--- src/rtl/scan_pkg.sv ---
// Shared definitions for the scan-side request initiator: op codes,
// command frame field positions, FSM state type and request bundle.
package scan_pkg;
    localparam logic [1:0] OP_NOP   = 2'b00;
    localparam logic [1:0] OP_READ  = 2'b01;
    localparam logic [1:0] OP_WRITE = 2'b10;
    localparam logic [1:0] OP_RSVD  = 2'b11;

    localparam int ADDR_W  = 16;
    localparam int DATA_W  = 16;

    // frame = {op[1:0], addr[15:0], data[15:0]}
    localparam int OP_HI   = 33;
    localparam int OP_LO   = 32;
    localparam int ADDR_HI = 31;
    localparam int ADDR_LO = 16;
    localparam int DATA_HI = 15;
    localparam int DATA_LO = 0;

    typedef enum logic [1:0] {
        ST_IDLE = 2'd0,
        ST_REQ  = 2'd1,
        ST_FIN  = 2'd2
    } state_t;

    typedef struct packed {
        logic              ren;
        logic              wen;
        logic [ADDR_W-1:0] addr;
        logic [DATA_W-1:0] wdata;
    } req_t;
endpackage

--- src/rtl/scan_rwctr_if.sv ---
// Request bus between the scan initiator (master) and the SRAM/register router.
interface scan_rwctr_if;
    import scan_pkg::*;

    logic              ren;
    logic              wen;
    logic [ADDR_W-1:0] addr;
    logic [DATA_W-1:0] wdata;
    logic [DATA_W-1:0] rdata;
    logic              ready;

    modport master (output ren, wen, addr, wdata, input rdata, ready);
    modport slave  (input ren, wen, addr, wdata, output rdata, ready);
endinterface

--- src/rtl/scan_shift_reg.sv ---
// Command frame register: shifts left (LSB in, MSB out) and can overwrite
// the data field in parallel with captured read data.
module scan_shift_reg
    import scan_pkg::*;
#(
    parameter int FRAME_W = 34
) (
    input  logic               clk,
    input  logic               rst,
    input  logic               shift_en,
    input  logic               shift_in,
    input  logic               load_lo,
    input  logic [DATA_W-1:0]  load_data,
    output logic [FRAME_W-1:0] sr
);
    always_ff @(posedge clk) begin
        if (rst)
            sr <= '0;
        else if (load_lo)
            sr[DATA_HI:DATA_LO] <= load_data;
        else if (shift_en)
            sr <= {sr[FRAME_W-2:0], shift_in};
    end
endmodule

--- src/rtl/scan_rwctr.sv ---
// Scan-side initiator: decodes the shifted-in frame on an update strobe,
// issues one read/write, waits for ready (with timeout) and folds read data back.
module scan_rwctr
    import scan_pkg::*;
#(
    parameter int FRAME_W        = 34,
    parameter int TIMEOUT_CYCLES = 255
) (
    input  logic          clk,
    input  logic          rst,
    input  logic          scan_in,
    input  logic          scan_en,
    input  logic          scan_update,
    output logic          scan_out,
    output logic          busy,
    output logic          done,
    output logic          err,
    scan_rwctr_if.master  bus
);
    localparam int CNT_W = $clog2(TIMEOUT_CYCLES) + 1;
    localparam logic [CNT_W-1:0] TMO_LAST = CNT_W'(TIMEOUT_CYCLES - 1);

    state_t             state;
    req_t               req;
    logic [CNT_W-1:0]   cnt;
    logic [FRAME_W-1:0] sr;
    logic [1:0]         op;
    logic               shift_en;
    logic               load_lo;
    logic [DATA_W-1:0]  load_data;

    assign op       = sr[OP_HI:OP_LO];
    assign scan_out = sr[FRAME_W-1];
    // an update on the same edge as scan_en launches from the unshifted frame
    assign shift_en = (state == ST_IDLE) && scan_en && !scan_update;

    // read completion captures rdata; a read timeout zeroes the data field
    always_comb begin
        load_lo   = 1'b0;
        load_data = bus.rdata;
        if (state == ST_REQ && req.ren) begin
            if (bus.ready) begin
                load_lo = 1'b1;
            end else if (cnt == TMO_LAST) begin
                load_lo   = 1'b1;
                load_data = '0;
            end
        end
    end

    scan_shift_reg #(.FRAME_W(FRAME_W)) u_sr (
        .clk       (clk),
        .rst       (rst),
        .shift_en  (shift_en),
        .shift_in  (scan_in),
        .load_lo   (load_lo),
        .load_data (load_data),
        .sr        (sr)
    );

    always_ff @(posedge clk) begin
        if (rst) begin
            state <= ST_IDLE;
            req   <= '0;
            cnt   <= '0;
            busy  <= 1'b0;
            done  <= 1'b0;
            err   <= 1'b0;
        end else begin
            done <= 1'b0;
            case (state)
                ST_IDLE: begin
                    if (scan_update) begin
                        if (op == OP_READ || op == OP_WRITE) begin
                            req.ren   <= (op == OP_READ);
                            req.wen   <= (op == OP_WRITE);
                            req.addr  <= sr[ADDR_HI:ADDR_LO];
                            req.wdata <= sr[DATA_HI:DATA_LO];
                            cnt       <= '0;
                            busy      <= 1'b1;
                            err       <= 1'b0;
                            state     <= ST_REQ;
                        end else begin
                            if (op == OP_RSVD)
                                err <= 1'b1;
                            done  <= 1'b1;
                            state <= ST_FIN;
                        end
                    end
                end
                ST_REQ: begin
                    // overrun: flag it but let the current transaction finish
                    if (scan_update)
                        err <= 1'b1;
                    if (bus.ready) begin
                        req.ren <= 1'b0;
                        req.wen <= 1'b0;
                        busy    <= 1'b0;
                        done    <= 1'b1;
                        state   <= ST_FIN;
                    end else if (cnt == TMO_LAST) begin
                        req.ren <= 1'b0;
                        req.wen <= 1'b0;
                        busy    <= 1'b0;
                        done    <= 1'b1;
                        err     <= 1'b1;
                        state   <= ST_FIN;
                    end else begin
                        cnt <= cnt + 1'b1;
                    end
                end
                ST_FIN: begin
                    if (scan_update)
                        err <= 1'b1;
                    state <= ST_IDLE;
                end
                default: state <= ST_IDLE;
            endcase
        end
    end

    assign bus.ren   = req.ren;
    assign bus.wen   = req.wen;
    assign bus.addr  = req.addr;
    assign bus.wdata = req.wdata;
endmodule

--- src/flat_wrapper.sv ---
// flat-port wrapper written by rule: the top's interface ports become plain ports
module scan_rwctr_flat import scan_pkg::*;
#(
    parameter int FRAME_W        = 34,
    parameter int TIMEOUT_CYCLES = 255
)
  (clk, rst, scan_in, scan_en, scan_update, scan_out, busy, done, err, bus_ren, bus_wen, bus_addr, bus_wdata, bus_rdata, bus_ready);
  scan_rwctr_if bus_i ();
  input  logic clk;
  input  logic rst;
  input  logic scan_in;
  input  logic scan_en;
  input  logic scan_update;
  output logic scan_out;
  output logic busy;
  output logic done;
  output logic err;
  output wire logic [$bits(bus_i.ren)-1:0] bus_ren;
  output wire logic [$bits(bus_i.wen)-1:0] bus_wen;
  output wire logic [$bits(bus_i.addr)-1:0] bus_addr;
  output wire logic [$bits(bus_i.wdata)-1:0] bus_wdata;
  input wire logic [$bits(bus_i.rdata)-1:0] bus_rdata;
  input wire logic [$bits(bus_i.ready)-1:0] bus_ready;
  assign bus_ren = bus_i.ren;
  assign bus_wen = bus_i.wen;
  assign bus_addr = bus_i.addr;
  assign bus_wdata = bus_i.wdata;
  assign bus_i.rdata = bus_rdata;
  assign bus_i.ready = bus_ready;
  scan_rwctr #(.FRAME_W(FRAME_W), .TIMEOUT_CYCLES(TIMEOUT_CYCLES)) u_core (.clk(clk), .rst(rst), .scan_in(scan_in), .scan_en(scan_en), .scan_update(scan_update), .scan_out(scan_out), .busy(busy), .done(done), .err(err), .bus(bus_i));
endmodule
--- config.mk ---
export PLATFORM = ihp-sg13g2
export DESIGN_NAME = scan_rwctr_flat
export DESIGN_NICKNAME = d
export VERILOG_FILES = /design/src/rtl/scan_pkg.sv /design/src/rtl/scan_rwctr_if.sv /design/src/rtl/scan_shift_reg.sv /design/src/rtl/scan_rwctr.sv /design/src/flat_wrapper.sv
export SDC_FILE = /design/constraint.sdc
export NUM_CORES = 1
export LEC_CHECK = 0
export ABC_CLOCK_PERIOD_IN_PS = 3020
export CAP_MARGIN = 25
export CORE_MARGIN = 22
export CORE_UTILIZATION = 39
export CTS_CLUSTER_SIZE = 6
export DETAILED_ROUTE_END_ITERATION = 8
export DONT_BUFFER_PORTS = 1
export MAX_ROUTING_LAYER = Metal4
export PLACE_DENSITY_LB_ADDON = 0.05
export SYNTH_ARGS = -nofsm -noshare
export SYNTH_HDL_FRONTEND = slang
export SYNTH_SLANG_ARGS = --single-unit
--- constraint.sdc ---
create_clock -name clk -period 3.02 [get_ports clk]
set_input_delay 0.151 -clock clk [delete_from_list [all_inputs] [get_ports clk]]
set_output_delay 0.151 -clock clk [all_outputs]
set_load 0.01 [all_outputs]
--- ihp-sg13g2_excerpts/config.mk ---
# From ihp-sg13g2/config.mk (excerpt)
# The design's config.mk overrides what is set with ?=.
export DONT_USE_CELLS += \
sg13g2_lgcp_1 \
sg13g2_sighold \
sg13g2_slgcp_1 \
sg13g2_dfrbp_2
export MIN_ROUTING_LAYER    ?= Metal2
export MAX_ROUTING_LAYER    ?= Metal5
--- ihp-sg13g2_excerpts/tech.lef ---
# From ihp-sg13g2/lef/sg13g2_tech.lef (excerpt)
LAYER Metal2
  TYPE ROUTING ;
  DIRECTION VERTICAL ;
  PITCH 0.48 ;
  WIDTH 0.20 ;
END Metal2
LAYER Metal3
  TYPE ROUTING ;
  DIRECTION HORIZONTAL ;
  PITCH 0.42 ;
  WIDTH 0.20 ;
END Metal3
LAYER Metal4
  TYPE ROUTING ;
  DIRECTION VERTICAL ;
  PITCH 0.48 ;
  WIDTH 0.20 ;
END Metal4
LAYER Metal5
  TYPE ROUTING ;
  DIRECTION HORIZONTAL ;
  PITCH 0.42 ;
  WIDTH 0.20 ;
END Metal5
# From ihp-sg13g2/lef/sg13g2_stdcell.lef (excerpt)
SITE CoreSite
  CLASS CORE ;
  SIZE 0.48 BY 3.78 ;
END CoreSite
--- ihp-sg13g2_excerpts/setRC.tcl ---
# From ihp-sg13g2/setRC.tcl (excerpt)
# kohm/um and pF/um, for estimates until the routed wires are extracted.
set_layer_rc -layer Metal2 -resistance 2.53519E-03 -capacitance 1.69121E-04
set_layer_rc -layer Metal3 -resistance 1.54329E-03 -capacitance 1.82832E-04
set_layer_rc -layer Metal4 -resistance 6.31424E-04 -capacitance 1.66454E-04
set_layer_rc -layer Metal5 -resistance 6.84051E-04 -capacitance 8.57431E-05
set_wire_rc -signal -resistance 2.07259E-03 -capacitance 1.73072E-04
set_wire_rc -clock -resistance 2.48603E-03 -capacitance 1.44812E-04
--- ihp-sg13g2_excerpts/cells.lib ---
/* Parts of the Liberty data used for synthesis and timing (excerpt, values as in the source).
   Cells: for some kinds of gate, the type with the most instances after synthesis of run 1. Some
   cells of the worst setup path after synthesis of run 1 are included. Delay tables are given for
   some arcs of that path, cut to the rows and columns near its slews and loads. Where several
   tables fit an arc's edges, the slowest sets its delay; tables that set no delay on this path are
   left out. The other tables are samples, cut to their first index points. Everything else is left
   out. */
/* ihp-sg13g2/lib/sg13g2_stdcell_typ_1p20V_25C.lib */
library (sg13g2_stdcell_typ_1p20V_25C) {
  delay_model : table_lookup;
  capacitive_load_unit (1,pf);
  leakage_power_unit : "1pW";
  time_unit : "1ns";
  voltage_unit : "1V";
  nom_temperature : 25;
  nom_voltage : 1.2;
  operating_conditions (sg13g2_stdcell_typ_1p20V_25C) {
    process : 1;
    temperature : 25;
    voltage : 1.2;
  }
  power_lut_template (POWER_7x7ds1) {
    variable_1 : input_transition_time;
    variable_2 : total_output_net_capacitance;
  }
  lu_table_template (TIMING_DELAY_7x7ds1) {
    variable_1 : input_net_transition;
    variable_2 : total_output_net_capacitance;
  }
  power_lut_template (passive_POWER_7x1ds1) {
    variable_1 : input_transition_time;
  }
  cell (sg13g2_a21oi_1) {
    area : 9.072;
    cell_leakage_power : 114.477;
    pin (Y) {
      direction : "output";
      function : "!((A1*A2)+B1)";
    }
    pin (A1) {
      direction : "input";
      capacitance : 0.00301392;
    }
    pin (A2) {
      direction : "input";
      capacitance : 0.00304949;
    }
    pin (B1) {
      direction : "input";
      capacitance : 0.00287829;
    }
  }
  cell (sg13g2_a21oi_2) {
    area : 14.5152;
    pin (Y) {
      direction : "output";
      function : "!((A1*A2)+B1)";
      timing () {
        related_pin : "B1";
        timing_sense : negative_unate;
        timing_type : combinational;
        when : "(A1 * !A2)";
        cell_fall (TIMING_DELAY_7x7ds1) {
          index_1 ("0.0186, 0.0966");
          index_2 ("0.001, 0.0468");
          values ( \
            "0.0200406, 0.0739098", \
            "0.0394624, 0.119988" \
          );
        }
      }
    }
    pin (A1) {
      direction : "input";
      capacitance : 0.00581304;
    }
    pin (A2) {
      direction : "input";
      capacitance : 0.00608028;
    }
    pin (B1) {
      direction : "input";
      capacitance : 0.00564011;
    }
  }
  cell (sg13g2_and2_1) {
    area : 9.072;
    pin (X) {
      direction : "output";
      function : "(A*B)";
      timing () {
        related_pin : "A";
        timing_sense : positive_unate;
        timing_type : combinational;
        cell_fall (TIMING_DELAY_7x7ds1) {
          index_1 ("0.0966, 0.174");
          index_2 ("0.001, 0.0234");
          values ( \
            "0.0899375, 0.147249", \
            "0.110853, 0.169767" \
          );
        }
      }
    }
    pin (A) {
      direction : "input";
      capacitance : 0.00254256;
    }
    pin (B) {
      direction : "input";
      capacitance : 0.00253612;
    }
  }
  cell (sg13g2_buf_4) {
    area : 14.5152;
    pin (X) {
      direction : "output";
      function : "A";
      timing () {
        related_pin : "A";
        timing_sense : positive_unate;
        timing_type : combinational;
        cell_fall (TIMING_DELAY_7x7ds1) {
          index_1 ("0.0186, 0.0966, 0.174");
          index_2 ("0.001, 0.0936");
          values ( \
            "0.0624446, 0.126646", \
            "0.0998451, 0.165055", \
            "0.124525, 0.191821" \
          );
        }
      }
    }
    pin (A) {
      direction : "input";
      capacitance : 0.00370215;
    }
  }
  cell (sg13g2_buf_8) {
    area : 23.5872;
    pin (X) {
      direction : "output";
      function : "A";
      timing () {
        related_pin : "A";
        timing_sense : positive_unate;
        timing_type : combinational;
        cell_fall (TIMING_DELAY_7x7ds1) {
          index_1 ("0.0186, 0.0966");
          index_2 ("0.001, 0.1872, 0.312");
          values ( \
            "0.0630408, 0.128584, 0.164302", \
            "0.100198, 0.166951, 0.202729" \
          );
        }
      }
    }
    pin (A) {
      direction : "input";
      capacitance : 0.00856578;
    }
  }
  cell (sg13g2_dfrbpq_1) {
    area : 48.9888;
    cell_leakage_power : 510.516;
    pin (Q) {
      direction : "output";
      function : "IQ";
      timing () {
        related_pin : "CLK";
        timing_sense : non_unate;
        timing_type : rising_edge;
        cell_rise (TIMING_DELAY_7x7ds1) {
          index_1 ("0.0186, 0.0966");
          index_2 ("0.001, 0.0234");
          values ( \
            "0.156312, 0.221556", \
            "0.193883, 0.259702" \
          );
        }
      }
    }
    pin (CLK) {
      direction : "input";
      capacitance : 0.00276968;
      internal_power () {
        rise_power (passive_POWER_7x1ds1) {
          index_1 ("0.0186, 0.0966, 0.174");
          values ( \
            "0.0110468, 0.0106605, 0.0106869" \
          );
        }
      }
    }
    pin (D) {
      direction : "input";
      capacitance : 0.00141962;
    }
    pin (RESET_B) {
      direction : "input";
      capacitance : 0.00508666;
    }
    ff (IQ,IQN) {
      clear : "RESET_B'";
      clocked_on : "CLK";
      next_state : "D";
    }
  }
  cell (sg13g2_inv_1) {
    area : 5.4432;
    cell_leakage_power : 63.0032;
    pin (Y) {
      direction : "output";
      function : "!(A)";
    }
    pin (A) {
      direction : "input";
      capacitance : 0.00286745;
    }
  }
  cell (sg13g2_nand2_1) {
    area : 7.2576;
    cell_leakage_power : 81.2456;
    pin (Y) {
      direction : "output";
      function : "!(A*B)";
      internal_power () {
        related_pin : "B";
        rise_power (POWER_7x7ds1) {
          index_1 ("0.0186, 0.0966, 0.174");
          index_2 ("0.001, 0.0234");
          values ( \
            "0.00191815, 0.00206323", \
            "0.00176814, 0.00192937", \
            "0.00188254, 0.00186873" \
          );
        }
      }
    }
    pin (A) {
      direction : "input";
      capacitance : 0.00288593;
    }
    pin (B) {
      direction : "input";
      capacitance : 0.00297812;
    }
  }
  cell (sg13g2_nor2b_2) {
    area : 12.7008;
    pin (Y) {
      direction : "output";
      function : "!(A+!B_N)";
      timing () {
        related_pin : "B_N";
        timing_sense : positive_unate;
        timing_type : combinational;
        cell_rise (TIMING_DELAY_7x7ds1) {
          index_1 ("0.0186, 0.0966");
          index_2 ("0.001, 0.0468");
          values ( \
            "0.0785573, 0.213982", \
            "0.116584, 0.252127" \
          );
        }
      }
    }
    pin (A) {
      direction : "input";
      capacitance : 0.00567165;
    }
    pin (B_N) {
      direction : "input";
      capacitance : 0.00268047;
    }
  }
  cell (sg13g2_o21ai_1) {
    area : 9.072;
    cell_leakage_power : 126.64;
    pin (Y) {
      direction : "output";
      function : "!((A1+A2)*B1)";
    }
    pin (A1) {
      direction : "input";
      capacitance : 0.00337155;
    }
    pin (A2) {
      direction : "input";
      capacitance : 0.0033406;
    }
    pin (B1) {
      direction : "input";
      capacitance : 0.00320963;
    }
  }
}
# After elaboration in Yosys (flattened, before gate mapping)

Index checks and enable logic that the tools add are counted.

Logic and storage cells: 78
Input bits: 22
ROM bits: 0
Memories: 0
Flip-flop bits (word level): 82
Bits in writable memories: 0
Output and inout port bits: 38
Latch bits: 0

Bitwise operators: 1
Multiply operators: 0
Shifts and indexed selects: 0
Add/sub/neg operators: 1
Divide/modulo/power cells: 0
Reduce and logical (&&, ||, !) cells: 15
Eq/ne operators: 12
Order comparisons: 0
Multiplexer cells: 38

Operators with widths:

| operator                                                               | count |
|---|---|
| 16-bit two-way mux                                                     | 5 |
| 34-bit two-way mux                                                     | 2 |
| 9-bit two-way mux                                                      | 4 |
| 9-bit case mux with 2 select lines                                     | 1 |
| 1-bit two-way mux                                                      | 15 |
| 2-bit two-way mux                                                      | 6 |
| 9-bit by 1-bit adder with 9-bit output (second input constant)         | 1 |
| 9-bit by 8-bit equality test with 1-bit output (second input constant) | 1 |
| 2-bit inequality test (second input constant)                          | 4 |
| 2-bit case mux with 2 select lines                                     | 2 |
| 2-bit equality test (second input constant)                            | 3 |
| 3-bit inequality test (second input constant)                          | 2 |
| 3-bit AND reduction                                                    | 2 |
| 5-bit AND reduction                                                    | 1 |
| 2-bit by 1-bit equality test with 1-bit output (second input constant) | 2 |
| 1-bit case mux with 2 select lines                                     | 2 |
| 2-bit AND reduction                                                    | 2 |
| 4-bit AND reduction                                                    | 1 |
| 2-bit nonzero test                                                     | 2 |
| 1-bit logical AND                                                      | 3 |
| 1-bit case mux with 3 select lines                                     | 1 |
| 3-bit nonzero test                                                     | 1 |
| 2-bit logical NOT                                                      | 1 |
| 1-bit logical NOT                                                      | 1 |
| 2 further kinds                                                        | 2 |

# Logic depth before layout (Yosys ltp)

Gate-level depths: netlist of run 1.

Word-level depth: 6
Depth in mapped cells: 9
Mapped depth without buffers: 5

# Hierarchy

Synthesis of run 1 repeated with hierarchy kept, for this count alone.

Cell total of the unflattened synthesis: 445
Area total of the unflattened synthesis: 7493.4 um^2

Modules (own cells, without submodules):

| module         | seq. area each (um^2) | instances | cells an instance | area an instance (um^2) |
|---|---|---|---|---|
| scan_rwctr     | 2351.5                | 1         | 276               | 4325.5 |
| scan_shift_reg | 1665.6                | 1         | 169               | 3167.9 |

# Worst setup path after synthesis of run 1

Ideal clock, no wire load.

Kind: reg2reg
From: reg u_core.state[0]
To: reg u_core.u_sr.sr[0]
Data arrival time: 1081 ps
Required time: 2882 ps
Period minus slack after synthesis: 1219 ps
Cell stages (with the launch flop): 10
Buffers on the path: 4
Library setup time: 138 ps
Setup slack: 1801 ps
Path through: dfrbpq_1 > buf_8 > nor2b_2 > and3_1 > buf_8 > a21oi_2 > and2_1 > buf_4 > buf_8 > a221oi_1

Cells in the longest elaborated chain, start to end: 4
Elaborated cells between the ends (all ways): 9
Those cells by class: 1 x eq/ne; 3 x mux; 5 x reduce/logical

Ends and longest elaborated chain:

| element                                                                                    | line                               | RTL |
|---|---|---|
| start: declaration                                                                         | scan_rwctr.sv:23                   | `state_t state;` |
| start signal: assignment                                                                   | scan_rwctr.sv:63                   | `state <= ST_IDLE;` |
| start signal: assignment                                                                   | scan_rwctr.sv:82                   | `state <= ST_REQ;` |
| start signal: assignment                                                                   | scan_rwctr.sv:87                   | `state <= ST_FIN;` |
| 2-bit by 1-bit equality test with 1-bit output / 2-bit logical NOT (equally long branches) | scan_rwctr.sv:41, scan_rwctr.sv:35 |  |
| 1-bit logical AND (on tied branches)                                                       | scan_rwctr.sv:41, scan_rwctr.sv:35 |  |
| 16-bit two-way mux, or another cell as far along                                           | scan_rwctr.sv:41                   | `if (state == ST_REQ && req.ren) begin` |
| 16-bit two-way mux / 2-bit nonzero test (equally long branches)                            | -                                  |  |
| end signal: indexed assignment                                                             | scan_shift_reg.sv:20               | `sr[DATA_HI:DATA_LO] <= load_data;` |
| end signal: assignment                                                                     | scan_shift_reg.sv:22               | `sr <= {sr[FRAME_W-2:0], shift_in};` |
| end: declaration                                                                           | scan_shift_reg.sv:14               | `output logic [FRAME_W-1:0] sr` |

Parallel ways exist; a longest one is shown, timed or not.
A chain may end at the register's enable or synchronous reset.

# Worst setup path in the final report of run 1

From: reg u_core.state[0]
To: reg u_core.cnt[2]

Cells in the longest elaborated chain, start to end: 3
Elaborated cells between the ends (all ways): 9
Those cells by class: 5 x eq/ne; 1 x mux; 3 x reduce/logical

Ends and longest elaborated chain:

| element                                                                                    | line              | RTL |
|---|---|---|
| 2-bit by 1-bit equality test with 1-bit output / 2-bit logical NOT (equally long branches) | scan_rwctr.sv:71  | `case (state)` |
| 2-bit inequality test (no source line) / 2-bit nonzero test (equally long branches)        | -                 |  |
| 5-bit AND reduction (no source line)                                                       | -                 |  |
| end signal: assignment                                                                     | scan_rwctr.sv:109 | `cnt <= cnt + 1'b1;` |
| end: declaration                                                                           | scan_rwctr.sv:25  | `logic [CNT_W-1:0] cnt;` |

Parallel ways exist; a longest one is shown, timed or not.

# Cells and area after synthesis of run 1, for the excerpt's cell types

Cells by type:

| library cell                  | count | area (um^2) |
|---|---|---|
| nand2_1                       | 125   | 907.2 |
| dfrbpq_1                      | 82    | 4017.1 |
| a21oi_1                       | 64    | 580.6 |
| o21ai_1                       | 28    | 254.0 |
| inv_1                         | 26    | 141.5 |
| and2_1                        | 5     | 45.4 |
| buf_8                         | 4     | 94.3 |
| a21oi_2                       | 1     | 14.5 |
| buf_4                         | 1     | 14.5 |
| nor2b_2                       | 1     | 12.7 |
| types not in the excerpt (20) | 96    | 985.1 |
| total                         | 433   | 7067.0 |

# Slew, load and delay along the worst setup path after synthesis of run 1

Ideal clock, no wire load.

Kind: reg2reg
Launch clock arrival: 0.0000 ns

Arcs:

| library cell | pins   | transitions | slew at the input (ns) | load capacitance (pF) | arc delay (ns) | output arrival (ns) |
|---|---|---|---|---|---|---|
| dfrbpq_1     | CLK->Q | rise->rise  | 0.0000                 | 0.0087                | 0.1698         | 0.1698 |
| buf_8        | A->X   | rise->rise  | 0.0467                 | 0.0321                | 0.0818         | 0.2515 |
| nor2b_2      | B_N->Y | rise->rise  | 0.0306                 | 0.0218                | 0.1460         | 0.3975 |
| and3_1       | C->X   | rise->rise  | 0.1074                 | 0.0087                | 0.1611         | 0.5586 |
| buf_8        | A->X   | rise->rise  | 0.0550                 | 0.0266                | 0.0836         | 0.6422 |
| a21oi_2      | B1->Y  | rise->fall  | 0.0284                 | 0.0238                | 0.0510         | 0.6932 |
| and2_1       | A->X   | fall->fall  | 0.1025                 | 0.0036                | 0.0981         | 0.7913 |
| buf_4        | A->X   | fall->fall  | 0.0248                 | 0.0262                | 0.0829         | 0.8742 |
| buf_8        | A->X   | fall->fall  | 0.0349                 | 0.0295                | 0.0809         | 0.9550 |
| a221oi_1     | A2->Y  | fall->rise  | 0.0271                 | 0.0014                | 0.1256         | 1.0806 |

Data arrival time: 1.0806 ns
Required time: 2.8818 ns
Setup slack: 1.8012 ns

==> metrics.csv, run 1 <==
metric;value;unit
DR iter-0 viols;149;
die height;179;um
CTS Sinks;82;
Final Wtd Congestion;0.594;
post-route DRC violation count;0;
Initial Utilization;39.7;%
core area;17800;um2
cts repair resizes;0;
fin crit share;52.6;%
first-pass GRT wire length;20700;um
failing checks;max-fanout violations;
most frequent cell after synthesis;nand2_1;
Synth warnings;1;
Seq cells post-synth;82;
max-fanout violation count;1;
Post-DP HPWL;9480;um
Distinct cells, synth;30;
Worst-Margin Slew;0.386;ns
gr ovfl total;0;
DRT antenna net count;0;
initial antenna violation count;0;
Max Freq;629;MHz
Synth Instances;433;
Rows;35;
H-tree levels;4;
Main synth FF type;dfrbpq_1;
Tap Cells;0;
Setup TNS;0;ns
# diodes;0;
CP cell instances;buf_1, nor2_1, nand3_1, o21ai_1, mux2_1, a21oi_1;
arrival time at the worst endpoint;1.80;ns
vias;3137;
top cells by instance count after synthesis;nand2_1 (125), dfrbpq_1 (82), a21oi_1 (64), o21ai_1 (28), inv_1 (26);
delay-heaviest family, CP;simple AND/OR/NAND/NOR gates;
CTS Hold Bufs;19;
sw frac;15.6;%
clock-pin slew on the worst setup and hold paths;0.04;ns
post-synth top area share;56.8;%
average cell area after synthesis;16.3;um2
Rel. slew slack;84.6;%
crit end category;flop;
Seq pwr share;65.4;%
WP data required;3.23;ns
Via density;5.47;
Logic pwr share;3.3;%
crit-path max FO;8;
Hold Path Depth;3;
R2R depth;6;
kind of critical path;reg -> reg;
clock root cell;buf_4;
GRT Util Overall;8.18;%
worst path bufs/invs;1;
status;finished with violations;
Die ar.;31900;um2
Net Sw Power;0.356;mW
R2R Setup Slk;1.43;ns
largest net degree at the start of global routing;81;
Worst-Skew Late Latency;0.33;ns
nets;584;
Internal Pwr Total;1.93;mW
slowest CP cell;nand3_1;
delay of the slowest cell on the worst path;0.37;ns
1st-pass router iterations;4;
WL per Instance;23.7;um
skew final;0.00369;ns
Detail Route Metal3 WL;5990;um
# Max-Cap Violations;0;
Synth area leader;dfrbpq_1;
Setup Viol. Count Final;0;
post-route minimum period;1.59;ns
number of global-route vias before repair;3194;
CTS tree;done;
Ports;60;
share of cells above drive strength 1;3.66;%
utilization after layout;47.5;%
cell depth of the worst setup path;6;
IO Port Bufs;0;
Routed WL;13600;um
Post-Syn Area;7070;um2
peak supply drop;0.0107;V
postcts setup bufs;0;
total CTS buffers;17;
CTS Buffer Depth;2;
Hold Fails Final Rpt;0;
Worst setup SP type;flop;
count of final max-slew check failures;0;
clock power share;31.3;%
Metal4 routed WL;225;um
Metal2 WL;7370;um
RSZ-0062 raised after global routing;false;
register area share after synthesis;56.8;%
Area contributors post-synth;dfrbpq_1 (57%), nand2_1 (13%), a21oi_1 (8.2%), o21ai_1 (3.6%), a221oi_1 (3.3%);
pwr dens;271;nW/um2
Area growth syn-to-layout;19.4;%
DIE WIDTH;179;um
Filler Cells Inserted;1093;
Hold Path Class;in -> reg;
Pleak;607;nW
-- through the flow --
stage	power [mW]	area, um2	hold WS, ns	cells	worst slack [ns]
2_1_floorplan	1.55	7650	0.264	514	1.80
3_3_place_gp	1.55	7540	0.237	509	1.45
3_5_place_dp	1.55	7540	0.237	509	1.42
4_1_cts	2.30	8320	0.00166	559	1.21
5_1_grt	2.36	8440	0.00858	574	1.21
6_report	2.29	8440	0.0131	574	1.43
-- logic make-up (layout without fill, tap and decap cells) --
kind of cell    after synthesis  after routing  share of synthesized area [%]
compound gates              112            112                           15.8
flops                        82             82                           56.8
mux                           2              2                          0.513
other cells                   1             82                          0.103
xor+xnor                      2              2                          0.411
simple gates                178            178                           20.2
buf+inv                      56            116                           6.14
-- tightest hold or removal path, delay by kind of cell --
| kind | cells | cell delay (ns) |
|---|---|---|
| AND/OR/NAND/NOR | 2 | 0.11 |
| AO/OA/AOI/OAI | 1 | 0.05 |
-- power by group through the flow --
stage	Sequential (mW)	Clock (mW)	Combinational (mW)
floorplan	1.51	0	0.0466
global placement	1.51	0	0.0417
detailed placement	1.51	0	0.0422
CTS	1.49	0.739	0.0695
global route	1.49	0.780	0.0850
finish	1.49	0.716	0.0749
-- layer usage --
layer   global-route usage [%]  up-vias  share of wire, %
Metal5                       -        -                 0
Metal4                       0        0               1.7
Metal3                    9.23       34                44
Metal2                    15.0     1394                54
Metal1                       -     1709                 -
-- registers in the layout, indices dropped and copies added (netlist names) --
name and count:
u_core.bus.addr 16, u_core.cnt 9, u_core.bus.ren 1, u_core.u_sr.sr 34, u_core.done 1, u_core.bus.wen 1
u_core.busy 1, u_core.err 1, u_core.bus.wdata 16, u_core.state 2
-- cells in the final DEF, fill, tap and decap left out --
cell,n
a22oi_1,3
mux2_1,2
nor4_1,4
o21ai_1,28
tiehi,82
buf_8,16
or4_1,1
or3_1,1
nand4_1,4
nor4_2,2
dfrbpq_1,82
nand3_1,6
and3_1,2
buf_4,1
nand2_1,125
inv_1,40
buf_1,39
nand3b_1,2
a221oi_1,16
dlygate4sd3_1,20
xnor2_1,1
nor3_1,3
a21oi_2,1
or2_1,1
nor2b_2,1
nand2b_1,7
xor2_1,1
nor2_1,14
and2_1,5
a21oi_1,64
-- worst paths after layout --
kind	startpoint	to
hold / removal	scan_update	u_core.u_sr.sr[32]$_SDFFE_PP0P_
setup / recovery	u_core.state[0]$_SDFFE_PP0P_	u_core.cnt[2]$_SDFFE_PP0P_
setup reg to reg	u_core.state[0]$_SDFFE_PP0P_	u_core.cnt[2]$_SDFFE_PP0P_
hold reg to reg	u_core.u_sr.sr[19]$_SDFFE_PP0P_	u_core.u_sr.sr[20]$_SDFFE_PP0P_
-- area by class of cell --
cell class	instances	area, um2	share of cell area [%]
clock buffers	17	392	4.64
clock inverters	14	76.2	0.903
inverters	26	142	1.68
multi-input cells	294	2610	30.9
flip-flops and latches	82	4020	47.6
tie cells	82	595	7.05
repair buffers	59	610	7.22
(Power assumes the default switching activity.)
==> run 2: changes to the inputs <==
--- a/config.mk
+++ b/config.mk
@@ -5,7 +5,7 @@
 export SDC_FILE = /design/constraint.sdc
 export NUM_CORES = 1
 export LEC_CHECK = 0
-export ABC_CLOCK_PERIOD_IN_PS = 3020
+export ABC_CLOCK_PERIOD_IN_PS = 1410
 export CAP_MARGIN = 25
 export CORE_MARGIN = 22
 export CORE_UTILIZATION = 39
==> constraint.sdc (replaced) <==
create_clock -name clk -period 1.41 [get_ports clk]
set_input_delay 0.0705 -clock clk [delete_from_list [all_inputs] [get_ports clk]]
set_output_delay 0.0705 -clock clk [all_outputs]
set_load 0.01 [all_outputs]
==> metrics.csv, run 2 (synthesis gave the netlist of run 1 again) <==
metric;value;unit;change
IO Port Bufs;0;;unchanged
R2R Setup Slk;0.09;ns;was 1.43 ns
delay of the slowest cell on the worst path;0.36;ns;was 0.37 ns
commonest non-fill, non-tap cell in the layout;nand2_1;;unchanged
Via density;5.49;;was 5.47
Worst R2R End;u_core.cnt[1]$_SDFFE_PP0P_;;was u_core.cnt[2]$_SDFFE_PP0P_
largest registers;u_core.u_sr.sr (34), u_core.bus.addr (16), u_core.bus.wdata (16);;unchanged
placed insts;522;;was 509
worst setup path startpoint;u_core.u_sr.sr[33]$_SDFFE_PP0P_;;was u_core.state[0]$_SDFFE_PP0P_
Hold Path Depth;5;;was 3
pre-CTS setup slack;0.0631;ns;was 1.42 ns
Crit path top cell by count;buf_8;;
CTS Sinks;82;;unchanged
status;finished with violations;;unchanged
DIE WIDTH;179;um;unchanged
DR iter-0 viols;107;;was 149
H-tree levels;4;;unchanged
Post-DP HPWL;9800;um;was 9480 um
# Max-Cap Violations;0;;unchanged
Routed WL;13700;um;was 13,600 um
clock-pin slew on the worst setup and hold paths;0.03;ns;was 0.04 ns
Setup TNS;0;ns;unchanged
hold_sp;scan_en;;was scan_update
post-route minimum period;1.32;ns;was 1.59 ns
skew final;0.00382;ns;was 0.00369 ns
reg-to-reg startpoint;u_core.u_sr.sr[33]$_SDFFE_PP0P_;;was u_core.state[0]$_SDFFE_PP0P_
Worst-Margin Slew;0.341;ns;was 0.386 ns
Rel. slew slack;86.4;%;was 84.6%
DP Area;7700;um2;was 7540 um2
GRT Util Overall;8.16;%;was 8.18%
pwr dens;565;nW/um2;was 271 nW/um2
WP data required;1.63;ns;was 3.23 ns
Filler Cells Inserted;1069;;was 1,093
overall power;4.89;mW;was 2.29 mW
number of global-route vias before repair;3269;;was 3,194
share of cells above drive strength 1;5.83;%;was 3.66%
failing checks;max-fanout violations;;unchanged
Area growth syn-to-layout;22.6;%;was 19.4%
max-fanout violation count;2;;was 1
post-route DRC violation count;0;;unchanged
# diodes;0;;unchanged
hold endpoint;u_core.u_sr.sr[23]$_SDFFE_PP0P_;;was u_core.u_sr.sr[32]$_SDFFE_PP0P_
largest net degree at the start of global routing;82;;was 81
gr ovfl total;0;;unchanged
Pleak;600;nW;was 607 nW
Max Freq;758;MHz;was 629 MHz
die height;179;um;unchanged
Hold Fails Final Rpt;0;;unchanged
Die ar.;31900;um2;unchanged
core area;17800;um2;unchanged
Hold Path Class;in -> reg;;unchanged
R2R depth;7;;was 6
total CTS buffers;17;;unchanged
worst path bufs/invs;3;;was 1
DRT antenna net count;0;;unchanged
WL per Instance;23.4;um;was 23.7 um
Final Cell Area;8660;um2;was 8440 um2
arrival time at the worst endpoint;1.54;ns;was 1.80 ns
Tap Cells;0;;unchanged
kind of critical path;reg -> reg;;unchanged
initial antenna violation count;0;;unchanged
cell depth of the worst setup path;7;;was 6
Worst setup SP type;flop;;unchanged
WHS;0.0190;ns;was 0.0131 ns
vias;3199;;was 3,137
utilization after layout;48.7;%;was 47.5%
Setup Viol. Count Final;0;;unchanged
crit end category;flop;;unchanged
count of final max-slew check failures;0;;unchanged
Initial Utilization;39.7;%;unchanged
crit-path max FO;8;;unchanged
Worst-Skew Late Latency;0.33;ns;about the same
1st-pass router iterations;4;;unchanged
first-pass GRT wire length;20900;um;was 20,700 um
CTS tree;done;;unchanged
CP cell instances;xor2_1, and3_1, buf_8, buf_8, nor2_1, and2_1, dlygate4sd3_1;;was buf_1, nor2_1, nand3_1, o21ai_1, mux2_1, a21oi_1
slowest CP cell;dlygate4sd3_1;;was nand3_1
delay-heaviest family, CP;buffers and inverters;;was simple AND/OR/NAND/NOR gates
commonest cells after routing, fill and taps aside;nand2_1 (125), dfrbpq_1 (82), tiehi (82);;unchanged
max reg flops;34;;unchanged
Ports;60;;unchanged
Non-Filler Instances;583;;was 574
clock root cell;buf_4;;unchanged
nets;593;;was 584
Rows;35;;unchanged
fin crit share;93.6;%;was 52.6%
fin worst setup slack;0.0904;ns;was 1.43 ns
Biggest register;u_core.u_sr.sr;;unchanged
CTS Buffer Depth;2;;unchanged
Final Wtd Congestion;0.598;;was 0.594
peak supply drop;0.00712;V;was 0.0107 V
==> run 2: routing by layer <==
layer / global-route usage, % / wire [um] / vias to the layer above
Metal3: 9.53 / 6110 / 44
Metal2: 14.5 / 7330 / 1424
Metal1: - / - / 1731
Metal5: - / 0 / -
Metal4: 0.0725 / 227 / 0
==> run 2: cell type report <==
class / instances / area, um2 / share of cell area [%]
inverters: 26 / 142 / 1.63
clock buffers: 17 / 392 / 4.52
multi-input cells: 294 / 2630 / 30.4
tie cells: 82 / 595 / 6.87
repair buffers: 68 / 809 / 9.34
flip-flops and latches: 82 / 4020 / 46.4
clock inverters: 14 / 76.2 / 0.880
==> run 2: how the worst max path moves through the flow <==
stage	end	slack, ns
after floorplan	u_core.u_sr.sr[0]$_SDFFE_PP0P_	0.19
after global placement	u_core.u_sr.sr[14]$_SDFFE_PP0P_	0.15
after detailed placement	u_core.u_sr.sr[1]$_SDFFE_PP0P_	0.06
after CTS	u_core.u_sr.sr[1]$_SDFFE_PP0P_	0.04
after global routing	u_core.cnt[2]$_SDFFE_PP0P_	-0.02
final	u_core.cnt[1]$_SDFFE_PP0P_	0.09
==> run 2: tightest hold or removal path, delay by kind of cell <==
family                 cells  cell delay (ns)
AND/OR/NAND/NOR            2             0.07
AO/OA/AOI/OAI              1             0.05
buffers and inverters      2             0.12
==> run 2: timing repair <==
action / 4_1_cts / 5_1_grt
resized for setup: 0 / 5
endpoints found under the hold margin: 82 / 79
hold buffers: 14 / 11
setup buffers: 0 / 5
endpoints found under the setup margin: 0 / 14
==> run 2: where the power goes <==
| part | switching, mW | internal [mW] |
|---|---|---|
| Clock | 0.643 | 0.885 |
| Combinational | 0.0939 | 0.0678 |
| Sequential | 0.0190 | 3.18 |
==> run 3: changes to the inputs <==
--- a/config.mk
+++ b/config.mk
@@ -14,6 +14,7 @@
 export DONT_BUFFER_PORTS = 1
 export MAX_ROUTING_LAYER = Metal4
 export PLACE_DENSITY_LB_ADDON = 0.05
+export SETUP_SLACK_MARGIN = 0.1
 export SYNTH_ARGS = -nofsm -noshare
 export SYNTH_HDL_FRONTEND = slang
 export SYNTH_SLANG_ARGS = --single-unit
==> metrics.csv, run 3 (synthesis gave the netlist of run 1 again) <==
metric;value;unit;change
fin crit share;88.5;%;was 93.6%
R2R Setup Slk;0.16;ns;was 0.09 ns
commonest cells after routing, fill and taps aside;nand2_1 (124), tiehi (82), dfrbpq_1 (80);;was nand2_1 (125), dfrbpq_1 (82), tiehi (82)
GRT Util Overall;8.22;%;was 8.16%
Multi-input gate area;2650;um2;was 2630 um2
Tap Cells;0;;unchanged
# Max-Cap Violations;0;;unchanged
Rows;35;;unchanged
Ports;60;;unchanged
count of final max-slew check failures;0;;unchanged
Die ar.;31900;um2;unchanged
max-fanout violation count;2;;unchanged
max reg flops;34;;unchanged
CTS Sinks;82;;unchanged
CTS Buffer Depth;2;;unchanged
Sequential Area;4020;um2;about the same
largest registers;u_core.u_sr.sr (34), u_core.bus.addr (16), u_core.bus.wdata (16);;unchanged
CP cell instances;nand3_1, buf_2, or4_1, a21oi_2, buf_2, o21ai_1, a21oi_1;;was xor2_1, and3_1, buf_8, buf_8, nor2_1, and2_1, dlygate4sd3_1
Biggest register;u_core.u_sr.sr;;unchanged
slowest CP cell;or4_1;;was dlygate4sd3_1
Crit path top cell by count;buf_2;;was buf_8
die height;179;um;unchanged
Filler Cells Inserted;1070;;was 1,069
crit end category;flop;;unchanged
post-route DRC violation count;0;;unchanged
status;finished with violations;;unchanged
CTS tree;done;;unchanged
nets;606;;was 593
core area;17800;um2;unchanged
IO Port Bufs;0;;unchanged
Worst R2R End;u_core.cnt[7]$_SDFFE_PP0P_;;was u_core.cnt[1]$_SDFFE_PP0P_
share of cells above drive strength 1;7.38;%;was 5.83%
Setup crit end;u_core.cnt[7]$_SDFFE_PP0P_;;was u_core.cnt[1]$_SDFFE_PP0P_
Pleak;591;nW;was 600 nW
worst path bufs/invs;2;;was 3
Hold Fails Final Rpt;0;;unchanged
Routed WL;13800;um;was 13,700 um
pwr dens;556;nW/um2;was 565 nW/um2
clock-pin slew on the worst setup and hold paths;0.03;ns;about the same
first-pass GRT wire length;21100;um;was 20,900 um
gr ovfl total;0;;unchanged
utilization after layout;49.5;%;was 48.7%
failing checks;max-fanout violations;;unchanged
RSZ-0062 raised after global routing;true;;
delay of the slowest cell on the worst path;0.27;ns;was 0.36 ns
WL per Instance;23.0;um;was 23.4 um
Max Freq;801;MHz;was 758 MHz
largest net degree at the start of global routing;82;;unchanged
Rel. slew slack;91.6;%;was 86.4%
Setup TNS;0;ns;unchanged
DIE WIDTH;179;um;unchanged
kind of critical path;reg -> reg;;unchanged
Initial Utilization;39.7;%;unchanged
Hold Path Class;in -> reg;;unchanged
skew final;0.00399;ns;was 0.00382 ns
Worst setup SP type;flop;;unchanged
pre-CTS setup slack;0.0631;ns;unchanged
overall power;4.89;mW;about the same
Final Wtd Congestion;0.598;;unchanged
fin worst setup slack;0.162;ns;was 0.0904 ns
cell depth of the worst setup path;7;;unchanged
arrival time at the worst endpoint;1.45;ns;was 1.54 ns
DRT antenna net count;0;;unchanged
crit-path max FO;3;;was 8
Worst-Margin Slew;0.212;ns;was 0.341 ns
peak supply drop;0.00719;V;was 0.00712 V
Setup Viol. Count Final;0;;unchanged
DR iter-0 viols;117;;was 107
WP data required;1.61;ns;was 1.63 ns
Post-DP HPWL;9800;um;unchanged
delay-heaviest family, CP;simple AND/OR/NAND/NOR gates;;was buffers and inverters
Area growth syn-to-layout;24.5;%;was 22.6%
total CTS buffers;17;;unchanged
worst setup path startpoint;u_core.cnt[1]$_SDFFE_PP0P_;;was u_core.u_sr.sr[33]$_SDFFE_PP0P_
commonest non-fill, non-tap cell in the layout;nand2_1;;unchanged
Worst-Skew Late Latency;0.33;ns;about the same
reg-to-reg startpoint;u_core.cnt[1]$_SDFFE_PP0P_;;was u_core.u_sr.sr[33]$_SDFFE_PP0P_
R2R depth;7;;unchanged
clock root cell;buf_4;;unchanged
number of global-route vias before repair;3273;;was 3,269
Via density;5.45;;was 5.49
post-route minimum period;1.25;ns;was 1.32 ns
DP Area;7700;um2;unchanged
H-tree levels;4;;unchanged
1st-pass router iterations;4;;unchanged
initial antenna violation count;1;;was 0
vias;3263;;was 3,199
Final Cell Area;8800;um2;was 8660 um2
## run 3: cell type report
| class | count | share of cell area (%) |
|---|---|---|
| Antenna cell | 3 | 0.186 |
| Sequential cell | 82 | 45.7 |
| Multi-Input combinational cell | 294 | 30.1 |
| Tie cell | 82 | 6.76 |
| Clock buffer | 17 | 4.45 |
| Clock inverter | 14 | 0.866 |
| Inverter | 26 | 1.61 |
| Timing Repair Buffer | 81 | 10.3 |
## run 3: metal layers
metal	track usage, %	part of all wire (%)	routed length [um]	up-vias
Metal5	-	0	0	-
Metal2	14.7	54	7380	1450
Metal1	-	-	-	1761
Metal3	9.51	44	6100	52
Metal4	0.0725	2.0	280	0
## run 3: timing repair
action | CTS | global route
hold buffers | 11 | 12
endpoints found under the setup margin | 6 | 38
pin swaps | 2 | 7
endpoints found under the hold margin | 82 | 82
resized for setup | 1 | 13
setup buffers | 3 | 17
## run 3: where the power goes
group	internal, mW	switching (mW)
logic	0.0704	0.0950
registers	3.18	0.0189
clock network	0.885	0.637
## run 3: worst reg2reg max path: stages (launching register included)
cell and delay [ns]:
dfrbpq_1 0.21, nand3_1 0.14, buf_2 0.12, or4_1 0.27, a21oi_2 0.13, buf_2 0.11
o21ai_1 0.07, a21oi_1 0.08
## run 3: how the worst min path moves through the flow
stage,endpoint,startpoint,cells after the start
after floorplan,u_core.u_sr.sr[0]$_SDFFE_PP0P_,bus_rdata[0],2
after global placement,u_core.bus.addr[5]$_SDFFE_PP0P_,rst,1
after detailed placement,u_core.bus.addr[5]$_SDFFE_PP0P_,rst,1
after CTS,u_core.bus.addr[5]$_SDFFE_PP0P_,rst,1
after global routing,u_core.cnt[8]$_SDFFE_PP0P_,bus_ready,4
final,u_core.cnt[8]$_SDFFE_PP0P_,bus_ready,4
## run 3: through the flow
step / cells / hold WS (ns)
floorplan: 514 / 0.183
global placement: 522 / 0.155
detailed placement: 522 / 0.155
CTS: 567 / -0.208
global route: 599 / 0.0120
finish: 599 / 0.0290
